### config.mk
export PLATFORM = ihp-sg13g2
export DESIGN_NAME = scl_edge_filt
export DESIGN_NICKNAME = d
export VERILOG_FILES = /design/src/rtl/scl_edge_pkg.sv /design/src/rtl/scl_edge_chan.sv /design/src/rtl/scl_edge_filt.sv
export SDC_FILE = /design/constraint.sdc
export NUM_CORES = 1
export LEC_CHECK = 0
export BUFFER_PORTS_ARGS = -buffer_cell sg13g2_buf_2
export CORE_AREA = 25 25 88 91
export DETAILED_ROUTE_END_ITERATION = 6
export DIE_AREA = 0 0 113 116
export SLEW_MARGIN = 30
export SYNTH_ARGS = -nofsm -noshare
export SYNTH_HDL_FRONTEND = slang
export SYNTH_SLANG_ARGS = --single-unit
### constraint.sdc
create_clock -name clk -period 0.8 [get_ports clk]
set_input_delay 0.04 -clock clk [delete_from_list [all_inputs] [get_ports clk]]
set_output_delay 0.04 -clock clk [all_outputs]
set_load 0.01 [all_outputs]
### src/rtl/scl_edge_pkg.sv
// scl_edge_pkg: shared defaults and helpers for the multi-channel SCL/SDA edge filter
package scl_edge_pkg;
    localparam int NCH_DEF = 2;
    localparam int SYNC_STAGES_DEF = 2;
    localparam int FILT_LEN_DEF = 4;
    localparam logic RESET_LEVEL_DEF = 1'b1;

    function automatic int cnt_width(input int filt_len);
        return $clog2(filt_len + 1);
    endfunction
endpackage

### src/rtl/scl_edge_chan.sv
// scl_edge_chan: one line's synchroniser, glitch filter, registered edge pulses and sticky flags
module scl_edge_chan
    import scl_edge_pkg::*;
#(
    parameter int SYNC_STAGES = SYNC_STAGES_DEF,
    parameter int FILT_LEN = FILT_LEN_DEF,
    parameter logic RESET_LEVEL = RESET_LEVEL_DEF
) (
    input  logic clk,
    input  logic n_rst,
    input  logic line_i,
    input  logic bypass_i,
    input  logic clr_i,
    output logic filt_o,
    output logic rise_o,
    output logic fall_o,
    output logic rise_seen_o,
    output logic fall_seen_o
);
    localparam int CW = cnt_width(FILT_LEN);
    localparam logic [CW-1:0] CNT_MAX = CW'(FILT_LEN - 1);

    logic [SYNC_STAGES-1:0] sync_q, sync_d;
    logic [CW-1:0] cnt_q, cnt_d;
    logic filt_q, filt_d, rise_q, rise_d, fall_q, fall_d;
    logic rs_q, rs_d, fs_q, fs_d;
    logic s, accept;

    // a new level is accepted once it has persisted FILT_LEN cycles; the count is capped by acceptance
    always_comb begin
        s = sync_q[SYNC_STAGES-1];
        accept = (s != filt_q) && (bypass_i || cnt_q == CNT_MAX);
        sync_d = {sync_q[SYNC_STAGES-2:0], line_i};
        filt_d = accept ? s : filt_q;
        cnt_d = (s == filt_q || accept || bypass_i) ? '0 : cnt_q + CW'(1);
        rise_d = accept & s;
        fall_d = accept & ~s;
        rs_d = rise_q | (rs_q & ~clr_i);
        fs_d = fall_q | (fs_q & ~clr_i);
    end

    // state registers; reset level on the sync chain avoids a spurious edge at reset release
    always_ff @(posedge clk or negedge n_rst) begin
        if (!n_rst) begin
            sync_q <= {SYNC_STAGES{RESET_LEVEL}};
            filt_q <= RESET_LEVEL;
            cnt_q <= '0;
            rise_q <= 1'b0;
            fall_q <= 1'b0;
            rs_q <= 1'b0;
            fs_q <= 1'b0;
        end else begin
            sync_q <= sync_d;
            filt_q <= filt_d;
            cnt_q <= cnt_d;
            rise_q <= rise_d;
            fall_q <= fall_d;
            rs_q <= rs_d;
            fs_q <= fs_d;
        end
    end

    assign filt_o = filt_q;
    assign rise_o = rise_q;
    assign fall_o = fall_q;
    assign rise_seen_o = rs_q;
    assign fall_seen_o = fs_q;
endmodule

### src/rtl/scl_edge_filt.sv
// scl_edge_filt: NCH independent filtered edge detectors for asynchronous bus lines
module scl_edge_filt
    import scl_edge_pkg::*;
#(
    parameter int NCH = NCH_DEF,
    parameter int SYNC_STAGES = SYNC_STAGES_DEF,
    parameter int FILT_LEN = FILT_LEN_DEF,
    parameter logic RESET_LEVEL = RESET_LEVEL_DEF
) (
    input  logic           clk,
    input  logic           n_rst,
    input  logic [NCH-1:0] line_in,
    input  logic           filt_bypass,
    input  logic [NCH-1:0] flag_clr,
    output logic [NCH-1:0] line_filt,
    output logic [NCH-1:0] rising_edge_found,
    output logic [NCH-1:0] falling_edge_found,
    output logic [NCH-1:0] rise_seen,
    output logic [NCH-1:0] fall_seen
);
    genvar g;
    for (g = 0; g < NCH; g++) begin : g_ch
        scl_edge_chan #(
            .SYNC_STAGES(SYNC_STAGES),
            .FILT_LEN(FILT_LEN),
            .RESET_LEVEL(RESET_LEVEL)
        ) u_chan (
            .clk(clk),
            .n_rst(n_rst),
            .line_i(line_in[g]),
            .bypass_i(filt_bypass),
            .clr_i(flag_clr[g]),
            .filt_o(line_filt[g]),
            .rise_o(rising_edge_found[g]),
            .fall_o(falling_edge_found[g]),
            .rise_seen_o(rise_seen[g]),
            .fall_seen_o(fall_seen[g])
        );
    end
endmodule
### ihp-sg13g2_excerpts/config.mk
# Some lines of ihp-sg13g2/config.mk
# A value set with ?= is a default, which the design's own settings replace.
export DONT_USE_CELLS += \
sg13g2_lgcp_1 \
sg13g2_sighold \
sg13g2_slgcp_1 \
sg13g2_dfrbp_2
export CORE_MARGIN ?= 17.5
export PLACE_DENSITY ?= 0.65
export MIN_ROUTING_LAYER    ?= Metal2
export MAX_ROUTING_LAYER    ?= Metal5
### ihp-sg13g2_excerpts/tech.lef
# Some lines of ihp-sg13g2/lef/sg13g2_tech.lef
LAYER Metal2
  TYPE ROUTING ;
  DIRECTION VERTICAL ;
  PITCH 0.48 ;
  WIDTH 0.20 ;
END Metal2
LAYER Metal3
  TYPE ROUTING ;
  DIRECTION HORIZONTAL ;
  PITCH 0.42 ;
  WIDTH 0.20 ;
END Metal3
LAYER Metal4
  TYPE ROUTING ;
  DIRECTION VERTICAL ;
  PITCH 0.48 ;
  WIDTH 0.20 ;
END Metal4
LAYER Metal5
  TYPE ROUTING ;
  DIRECTION HORIZONTAL ;
  PITCH 0.42 ;
  WIDTH 0.20 ;
END Metal5
# Some lines of ihp-sg13g2/lef/sg13g2_stdcell.lef
SITE CoreSite
  CLASS CORE ;
  SIZE 0.48 BY 3.78 ;
END CoreSite
### ihp-sg13g2_excerpts/setRC.tcl
# Some lines of ihp-sg13g2/setRC.tcl
# kohm/um and pF/um, for estimates until the routed wires are extracted.
set_layer_rc -layer Metal2 -resistance 2.53519E-03 -capacitance 1.69121E-04
set_layer_rc -layer Metal3 -resistance 1.54329E-03 -capacitance 1.82832E-04
set_layer_rc -layer Metal4 -resistance 6.31424E-04 -capacitance 1.66454E-04
set_layer_rc -layer Metal5 -resistance 6.84051E-04 -capacitance 8.57431E-05
set_wire_rc -signal -resistance 2.07259E-03 -capacitance 1.73072E-04
set_wire_rc -clock -resistance 2.48603E-03 -capacitance 1.44812E-04
### ihp-sg13g2_excerpts/cells.lib
/* Parts of the Liberty data used for synthesis and timing (excerpt, values as in the source). It
   holds, for a selection of cell families, the type with the most total area after synthesis (run
   1). Some cells of the worst setup path after synthesis (run 1) are included. Delay tables are
   given for some arcs of that path, cut to the rows and columns near its slews and loads. Of an
   arc's conditions, only those that set its delay on the path are kept. Further tables are
   examples, with their first few index points only. Everything else is left out. */
/* ihp-sg13g2/lib/sg13g2_stdcell_typ_1p20V_25C.lib */
library (sg13g2_stdcell_typ_1p20V_25C) {
  delay_model : table_lookup;
  capacitive_load_unit (1,pf);
  leakage_power_unit : "1pW";
  time_unit : "1ns";
  voltage_unit : "1V";
  input_threshold_pct_fall : 50;
  input_threshold_pct_rise : 50;
  nom_temperature : 25;
  nom_voltage : 1.2;
  output_threshold_pct_fall : 50;
  output_threshold_pct_rise : 50;
  slew_lower_threshold_pct_fall : 20;
  slew_lower_threshold_pct_rise : 20;
  slew_upper_threshold_pct_fall : 80;
  slew_upper_threshold_pct_rise : 80;
  operating_conditions (sg13g2_stdcell_typ_1p20V_25C) {
    process : 1;
    temperature : 25;
    voltage : 1.2;
  }
  power_lut_template (POWER_7x7ds1) {
    variable_1 : input_transition_time;
    variable_2 : total_output_net_capacitance;
  }
  lu_table_template (TIMING_DELAY_7x7ds1) {
    variable_1 : input_net_transition;
    variable_2 : total_output_net_capacitance;
  }
  power_lut_template (passive_POWER_7x1ds1) {
    variable_1 : input_transition_time;
  }
  cell (sg13g2_a21o_1) {
    area : 12.7008;
    cell_leakage_power : 158.296;
    pin (X) {
      direction : "output";
      function : "((A1*A2)+B1)";
    }
    pin (A1) {
      direction : "input";
      capacitance : 0.00271758;
      rise_capacitance : 0.00270998;
      fall_capacitance : 0.00272519;
    }
    pin (A2) {
      direction : "input";
      capacitance : 0.00280734;
      rise_capacitance : 0.00285139;
      fall_capacitance : 0.00276328;
    }
    pin (B1) {
      direction : "input";
      capacitance : 0.00263163;
      rise_capacitance : 0.00269596;
      fall_capacitance : 0.00256731;
    }
  }
  cell (sg13g2_buf_1) {
    area : 7.2576;
    cell_leakage_power : 110.317;
    pin (X) {
      direction : "output";
      function : "A";
      internal_power () {
        related_pin : "A";
        rise_power (POWER_7x7ds1) {
          index_1 ("0.0186, 0.0966, 0.174");
          index_2 ("0.001, 0.0234");
          values ( \
            "0.00571442, 0.00612442", \
            "0.00544305, 0.00577911", \
            "0.00548104, 0.00572757" \
          );
        }
      }
    }
    pin (A) {
      direction : "input";
      capacitance : 0.00226339;
      rise_capacitance : 0.00229273;
      fall_capacitance : 0.00223405;
    }
  }
  cell (sg13g2_dfrbpq_1) {
    area : 48.9888;
    cell_leakage_power : 510.516;
    pin (Q) {
      direction : "output";
      function : "IQ";
      timing () {
        related_pin : "CLK";
        timing_sense : non_unate;
        timing_type : rising_edge;
        cell_rise (TIMING_DELAY_7x7ds1) {
          index_1 ("0.0186, 0.0966, 0.174");
          index_2 ("0.001, 0.0234");
          values ( \
            "0.156312, 0.221556", \
            "0.193883, 0.259702", \
            "0.219552, 0.28525" \
          );
        }
      }
    }
    pin (CLK) {
      direction : "input";
      capacitance : 0.00276968;
      rise_capacitance : 0.00296935;
      fall_capacitance : 0.00253673;
      internal_power () {
        rise_power (passive_POWER_7x1ds1) {
          index_1 ("0.0186, 0.0966");
          values ( \
            "0.0110468, 0.0106605" \
          );
        }
      }
    }
    pin (D) {
      direction : "input";
      capacitance : 0.00141962;
      rise_capacitance : 0.00140953;
      fall_capacitance : 0.00142972;
    }
    pin (RESET_B) {
      direction : "input";
      capacitance : 0.00508666;
      rise_capacitance : 0.00509659;
      fall_capacitance : 0.00507838;
    }
    ff (IQ,IQN) {
      clear : "RESET_B'";
      clocked_on : "CLK";
      next_state : "D";
    }
  }
  cell (sg13g2_mux2_1) {
    area : 18.144;
    pin (X) {
      direction : "output";
      function : "(!S*A0)+(S*A1)";
      timing () {
        related_pin : "S";
        timing_sense : negative_unate;
        timing_type : combinational;
        when : "(A0 * !A1)";
        cell_fall (TIMING_DELAY_7x7ds1) {
          index_1 ("0.0186, 0.0966");
          index_2 ("0.001, 0.0234");
          values ( \
            "0.138607, 0.204684", \
            "0.171992, 0.237997" \
          );
        }
      }
    }
    pin (A0) {
      direction : "input";
      capacitance : 0.00278055;
      rise_capacitance : 0.00282301;
      fall_capacitance : 0.00273808;
    }
    pin (A1) {
      direction : "input";
      capacitance : 0.00288461;
      rise_capacitance : 0.0029269;
      fall_capacitance : 0.00284232;
    }
    pin (S) {
      direction : "input";
      capacitance : 0.00505031;
      rise_capacitance : 0.00509659;
      fall_capacitance : 0.00500403;
    }
  }
  cell (sg13g2_nand3b_1) {
    area : 12.7008;
    pin (Y) {
      direction : "output";
      function : "!(!A_N*B*C)";
      timing () {
        related_pin : "A_N";
        timing_sense : positive_unate;
        timing_type : combinational;
        cell_rise (TIMING_DELAY_7x7ds1) {
          index_1 ("0.0186, 0.0966");
          index_2 ("0.001, 0.0234, 0.039");
          values ( \
            "0.0549079, 0.1195, 0.162832", \
            "0.088347, 0.153572, 0.19705" \
          );
        }
      }
    }
    pin (A_N) {
      direction : "input";
      capacitance : 0.00222256;
      rise_capacitance : 0.00225252;
      fall_capacitance : 0.00219259;
    }
    pin (B) {
      direction : "input";
      capacitance : 0.00297309;
      rise_capacitance : 0.00307879;
      fall_capacitance : 0.00286738;
    }
    pin (C) {
      direction : "input";
      capacitance : 0.00298984;
      rise_capacitance : 0.00311115;
      fall_capacitance : 0.00286853;
    }
  }
  cell (sg13g2_nor2b_2) {
    area : 12.7008;
    pin (Y) {
      direction : "output";
      function : "!(A+!B_N)";
      timing () {
        related_pin : "B_N";
        timing_sense : positive_unate;
        timing_type : combinational;
        cell_rise (TIMING_DELAY_7x7ds1) {
          index_1 ("0.0186, 0.0966, 0.174");
          index_2 ("0.001, 0.0468");
          values ( \
            "0.0785573, 0.213982", \
            "0.116584, 0.252127", \
            "0.14183, 0.278166" \
          );
        }
      }
    }
    pin (A) {
      direction : "input";
      capacitance : 0.00567165;
      rise_capacitance : 0.00582798;
      fall_capacitance : 0.00551533;
    }
    pin (B_N) {
      direction : "input";
      capacitance : 0.00268047;
      rise_capacitance : 0.00272502;
      fall_capacitance : 0.00263592;
    }
  }
}
The excerpt's cells in the synthesized netlist (run 1)
{"cell_type": "dfrbpq_1", "n": 20, "total_area_um2": 979.8}
{"cell_type": "buf_1", "n": 10, "total_area_um2": 72.6}
{"cell_type": "a21o_1", "n": 4, "total_area_um2": 50.8}
{"cell_type": "mux2_1", "n": 2, "total_area_um2": 36.3}
{"cell_type": "nand3b_1", "n": 2, "total_area_um2": 25.4}
{"cell_type": "nor2b_2", "n": 2, "total_area_um2": 25.4}
{"cell_type": "types not in the excerpt (9)", "n": 26, "total_area_um2": 232.2}
{"cell_type": "all cells", "n": 66, "total_area_um2": 1422.5}

Worst setup path after synthesis (run 1), arc by arc
No wires, ideal clock.
{"block": "synth_path_start", "path_type": "register to register", "launch_clock_arrival_ns": 0.0000}
{"cell_type": "dfrbpq_1", "arc": "CLK->Q", "edges": "rise->rise", "input_slew_ns": 0.0000, "load_pF": 0.0048, "cell_delay_ns": 0.1583, "out_arrival_ns": 0.1583}
{"cell_type": "nand3b_1", "arc": "A_N->Y", "edges": "rise->rise", "input_slew_ns": 0.0317, "load_pF": 0.0027, "cell_delay_ns": 0.0655, "out_arrival_ns": 0.2238}
{"cell_type": "nor2b_2", "arc": "B_N->Y", "edges": "rise->rise", "input_slew_ns": 0.0371, "load_pF": 0.0111, "cell_delay_ns": 0.1174, "out_arrival_ns": 0.3412}
{"cell_type": "mux2_1", "arc": "S->X", "edges": "rise->fall", "input_slew_ns": 0.0643, "load_pF": 0.0014, "cell_delay_ns": 0.1594, "out_arrival_ns": 0.5007}
{"block": "synth_path_end", "arrival_time_ns": 0.5007, "required_time_ns": 0.6782, "setup_slack_ns": 0.1775}

==> results.txt, run 1 <==
status = finished, final reports clean
WS Path Type = reg2reg
syn avg cell area = 21.6 µm²
Seq cells post-synth = 20
Max Cap Viol = 0
worst r2r src = g_ch[1].u_chan.filt_o$_DFFE_PN1P_
HP Start = flag_clr[1]
Synth Cell Area = 0.00142 mm²
Detailed Route Iter0 Violations = 11
GRT overflow = 0
Worst-Margin Slew = 0.109 ns
worst clock skew = 0.00446 ns
num ports = 17
cell leakage power = 157 nW
Final Hold Fails = 0
max-fanout violation count = 0
worst-path maximum fanout = 4
die area = 0.0131 mm²
Worst Hold Class = in2reg
chip width = 113 µm
Metal4 wire length = 0 µm
CTS H-tree lvls = 2
Total Power = 1.89 mW
Syn Inst Count = 66
Rel. slew slack = 95.7%
total CTS buffers = 5
n_taps = 0
HPWL after DPL = 1.54 mm
share of cells above drive strength 1 = 33.3%
Routed WL = 1.98 mm
final instance area = 0.00159 mm²
routed len/inst = 24.4 µm
vias in the first global route = 489
ANT nets after route = 0
Sinks on Clock Net = 20
reg-to-reg slack, setup = 0.10 ns
core area = 0.00401 mm²
Post-CTS Setup Inserts = 0
Die H = 116 µm
Port Buf Inserts = 16
root buf cell = buf_2
Metal2 WL = 996 µm
WL Metal3 = 981 µm
Max Root-Sink Buffers = 2
overall routing resource usage = 2.28%
Worst-path clk slew = 0.06 ns
router iterations before antenna repair = 2
fillers = 254
power density over the cells = 1180 mW/mm²
CTS tree = built
Worst Setup SP = g_ch[1].u_chan.filt_o$_DFFE_PN1P_
CP Launch Type = flip-flop
post-synthesis sequential area ratio = 68.9%
Clock Latency Late Sink = 0.19 ns
Non-Filler Instances = 81
crit path capture type = flip-flop
CP Data Arrival Time = 0.78 ns
syn nets = 73
Synth cell types = 15
dpl cells = 74
final setup vio count = 0
Antenna diodes = 0
vias per cell = 5.35
CP required = 0.88 ns
# DRC = 0
Max Freq = 1430 MHz
synthesis warning total = 1
Setup TNS = 0 ns
Placement Cell Area = 0.00151 mm²
Util after Layout = 39.7%
worst ir drop on vdd = 0.00348 V
Slew Viols, Final = 0
RSZ-0062 raised after global routing = no
global-route wire length before repair = 3.03 mm
row count = 17
via count = 433
Nets = 90
period utilization = 87.5%
global placer's final weighted congestion = 0.496
P&R area growth vs syn = 11.9%
maximum number of pins on one net before global-route repair = 9
Tmin final = 0.700 ns
Starting Density = 35.5%
initial antenna violation count = 0
metrics by stage:
stage          hold slack [ns]  setup slack, ns
4_1_cts                 0.0557           0.0937
2_1_floorplan           0.0908            0.178
3_5_place_dp             0.151            0.111
3_3_place_gp             0.150            0.152
5_1_grt                 0.0564           0.0258
6_report                0.0658            0.100
critical path, cell delays in order, from the launching register on:
cell and delay (ns):
dfrbpq_1 0.21, nand2b_1 0.14, a21oi_2 0.11, and3_1 0.13
cells in the mapped netlist:
cell       n  area [µm²]
a21o_1     4        50.8
a21oi_2    2        29.0
and2_1     2        18.1
and3_1     2        25.4
buf_1     10        72.6
dfrbpq_1  20         980
inv_1      6        32.7
mux2_1     2        36.3
nand2_1    2        14.5
nand2b_1   4        36.3
nand3b_1   2        25.4
nor2_1     4        29.0
nor2b_1    2        18.1
nor2b_2    2        25.4
xor2_1     2        29.0
routing by layer:
metal	vias to the layer above	GRT usage (%)	part of all wire [%]
Metal5	-	0	0
Metal1	244	-	-
Metal4	0	0	0
Metal3	0	4.23	50
Metal2	189	4.92	50
placed cells by master (no fill, tap or decap):
| master | count |
|---|---|
| buf_2 | 23 |
| dfrbpq_1 | 20 |
| inv_1 | 6 |
| nand2b_1 | 4 |
| nor2_1 | 4 |
| a21o_1 | 4 |
| a21oi_2 | 2 |
| xor2_1 | 2 |
| and2_1 | 2 |
| nor2b_1 | 2 |
| nand2_1 | 2 |
| and3_1 | 2 |
| nand3b_1 | 2 |
| nor2b_2 | 2 |
| mux2_1 | 2 |
| dlygate4sd3_1 | 2 |
cell families (layout without fill, tap and decap cells):
family | after synthesis | count (layout) | synth area share [%]
AND/OR/NAND/NOR | 20 | 20 | 13.5
flip-flops | 20 | 20 | 68.9
multiplexers | 2 | 2 | 2.55
XOR/XNOR | 2 | 2 | 2.04
buffers and inverters | 16 | 31 | 7.40
AO/OA/AOI/OAI | 6 | 6 | 5.61
report_power, final:
group	switching [mW]	internal (mW)
registers	0.0245	1.41
logic	0.0597	0.0697
clock network	0.198	0.124
total	0.282	1.60
state kept, by name (all words and copies together), names as in the netlist:
signal	cells
g_ch.u_chan.sync_q	4
g_ch.u_chan.rise_o	2
g_ch.u_chan.cnt_q	6
g_ch.u_chan.fall_seen_o	2
g_ch.u_chan.fall_o	2
g_ch.u_chan.rise_seen_o	2
g_ch.u_chan.filt_o	2
worst paths after layout:
check	cells after the start	end
min	3	g_ch[1].u_chan.fall_seen_o$_DFF_PN0_
max in group asynchronous	2	g_ch[0].u_chan.rise_seen_o$_DFF_PN0_
min in group asynchronous	1	g_ch[1].u_chan.cnt_q[1]$_DFF_PN0_
min reg2reg	0	g_ch[1].u_chan.sync_q[1]$_DFF_PN1_
max reg2reg	3	g_ch[1].u_chan.cnt_q[2]$_DFF_PN0_
max	3	g_ch[1].u_chan.cnt_q[2]$_DFF_PN0_
cell type report:
cell class,count,area [µm²],share of cell area (%)
timing repair buffer,20,196,12.3
multi-input combinational,30,337,21.2
inverter,6,32.7,2.05
sequential,20,980,61.6
clock buffer,5,45.4,2.85
what timing repair did:
action	in CTS	in global routing
gates resized for setup	0	0
endpoints found under the setup margin	0	0
hold buffers	2	0
endpoints found under the hold margin	2	0
(Power assumes the default switching activity.)
==> inputs of run 2 (changes only) <==
Settings changed: BUFFER_PORTS_ARGS -buffer_cell sg13g2_buf_2 to -buffer_cell sg13g2_buf_4, CAP_MARGIN from default to 25.
==> run 2 against run 1 <==
  * Core utilization rose by 2.3 points
  * Sequential share of layout area fell by 3.3 points
  * Cell count rose by 1.2%
  * Non-clock buffer count rose by 1
  * Wire length fell by 5.0%
  * Largest power group unchanged
  * Critical endpoint is now g_ch[0].u_chan.cnt_q[2]$_DFF_PN0_
  * Die area did not move
  * Highest routed layer is now Metal4
  * Worst setup slack improved by 0.030 ns
  * Maximum frequency rose by 4.5%
  * Sequential cell count did not move
  * Register-to-register slack improved by 0.03 ns
  * Hold slack got worse by 0.020 ns
  * Sequential power barely moved
  * Critical path type unchanged
==> results.txt, run 2 (synthesis results as in run 1) <==
Max Freq = 1490 MHz
die area = 0.0131 mm²
vias per cell = 5.38
final setup vio count = 0
commonest cells after routing, fill and taps aside = 20 x dfrbpq_1, 16 x buf_4, 6 x inv_1, 5 x buf_2
P&R area growth vs syn = 18.2%
dpl cells = 75
share of power burned in registers = 75.4%
worst-path maximum fanout = 4
slowest cell delay on critical path = 0.20 ns
Top delay family on crit path = simple AND/OR/NAND/NOR gates
n_taps = 0
root buf cell = buf_2
worst clock skew = 0.00535 ns
Post-CTS Setup Inserts = 0
# hold bufs at CTS = 2
Worst-Margin Slew = 0.185 ns
num ports = 17
period utilization = 83.7%
Max Cap Viol = 0
initial antenna violation count = 0
Slew Viols, Final = 0
P_int = 1.63 mW
crit path capture type = flip-flop
clock power share = 16.6%
Max Root-Sink Buffers = 2
Final Hold Fails = 0
Biggest register = g_ch.u_chan.cnt_q
Post-CTS Resized = 0
Starting Density = 35.5%
Worst-path clk slew = 0.06 ns
via count = 441
Detailed Route Iter0 Violations = 25
RSZ-0062 raised after global routing = no
maximum number of pins on one net before global-route repair = 8
row count = 17
chip width = 113 µm
total CTS buffers = 5
Non-Filler Instances = 82
core area = 0.00401 mm²
Tmin final = 0.670 ns
CTS tree = built
combinational fraction of design power = 8.0%
vias in the first global route = 479
# DRC = 0
max reg flops = 6
Sw Share = 14.5%
CTS H-tree lvls = 2
cell leakage power = 156 nW
slowest cell on the critical path = dfrbpq_1
Clock Latency Late Sink = 0.19 ns
router iterations before antenna repair = 2
sw power = 0.275 mW
CP Data Arrival Time = 0.74 ns
CP required = 0.87 ns
most common cell after layout, fill and taps aside = dfrbpq_1
HPWL after DPL = 1.50 mm
Nets = 91
Setup TNS = 0 ns
Rel. slew slack = 92.6%
overall routing resource usage = 2.19%
Worst Path Buf+Inv = 0
cell chain of the critical path = nand2b_1, a21oi_2, and3_1
GRT overflow = 0
Util after Layout = 41.9%
global-route wire length before repair = 2.91 mm
worst ir drop on vdd = 0.00307 V
status = finished, final reports clean
multi-input logic area = 337 µm²
FF/Latch Area = 980 µm²
Port Buf Inserts = 16
global placer's final weighted congestion = 0.491
largest registers = g_ch.u_chan.cnt_q: 6 flops, g_ch.u_chan.sync_q: 4 flops
CP Launch Type = flip-flop
max-fanout violation count = 0
power density over the cells = 1130 mW/mm²
Routed WL = 1.88 mm
ANT nets after route = 0
routed len/inst = 22.9 µm
fillers = 235
Die H = 116 µm
Sinks on Clock Net = 20
Antenna diodes = 0
Worst Hold Class = in2async
WS Path Type = reg2reg
share of cells above drive strength 1 = 30.5%
-- run 2: final cells by class --
type	instances	share of cell area [%]
Clock buffer	5	2.70
Inverter	6	1.94
Sequential cell	20	58.3
Timing Repair Buffer	21	17.0
Multi-Input combinational cell	30	20.1
-- run 2: power groups by stage --
stage          combinational, mW  clock (mW)  sequential (mW)
6_report                   0.152       0.316             1.43
5_1_grt                    0.169       0.365             1.44
4_1_cts                    0.158       0.327             1.43
3_5_place_dp               0.151           0             1.46
3_3_place_gp               0.149           0             1.45
2_1_floorplan             0.0767           0             1.45
-- run 2: worst paths after layout --
| kind | cells after the start | from | end | slack (ns) |
|---|---|---|---|---|
| max reg2reg | 3 | g_ch[0].u_chan.filt_o$_DFFE_PN1P_ | g_ch[0].u_chan.cnt_q[2]$_DFF_PN0_ | 0.13 |
| min reg2reg | 0 | g_ch[0].u_chan.sync_q[0]$_DFF_PN1_ | g_ch[0].u_chan.sync_q[1]$_DFF_PN1_ | 0.20 |
| max in group asynchronous | 2 | n_rst | g_ch[0].u_chan.fall_seen_o$_DFF_PN0_ | 0.50 |
| min | 1 | n_rst | g_ch[0].u_chan.sync_q[0]$_DFF_PN1_ | 0.05 |
| min in group clk | 3 | filt_bypass | g_ch[1].u_chan.cnt_q[1]$_DFF_PN0_ | 0.07 |
| max | 3 | g_ch[0].u_chan.filt_o$_DFFE_PN1P_ | g_ch[0].u_chan.cnt_q[2]$_DFF_PN0_ | 0.13 |
-- run 2: through the flow --
step | hold slack, ns | area [µm²] | setup slack (ns) | total power [mW]
finish | 0.0455 | 1680 | 0.130 | 1.90
global placement | 0.163 | 1600 | 0.153 | 1.60
detailed placement | 0.164 | 1600 | 0.147 | 1.61
CTS | 0.0422 | 1680 | 0.124 | 1.92
global route | 0.0238 | 1680 | 0.0781 | 1.97
floorplan | 0.0908 | 1420 | 0.178 | 1.52
-- run 2: metal layers --
layer | GRT usage (%) | routed length, µm
Metal4 | 0 | 12
Metal5 | 0 | 0
Metal2 | 4.40 | 849
Metal3 | 4.34 | 1020
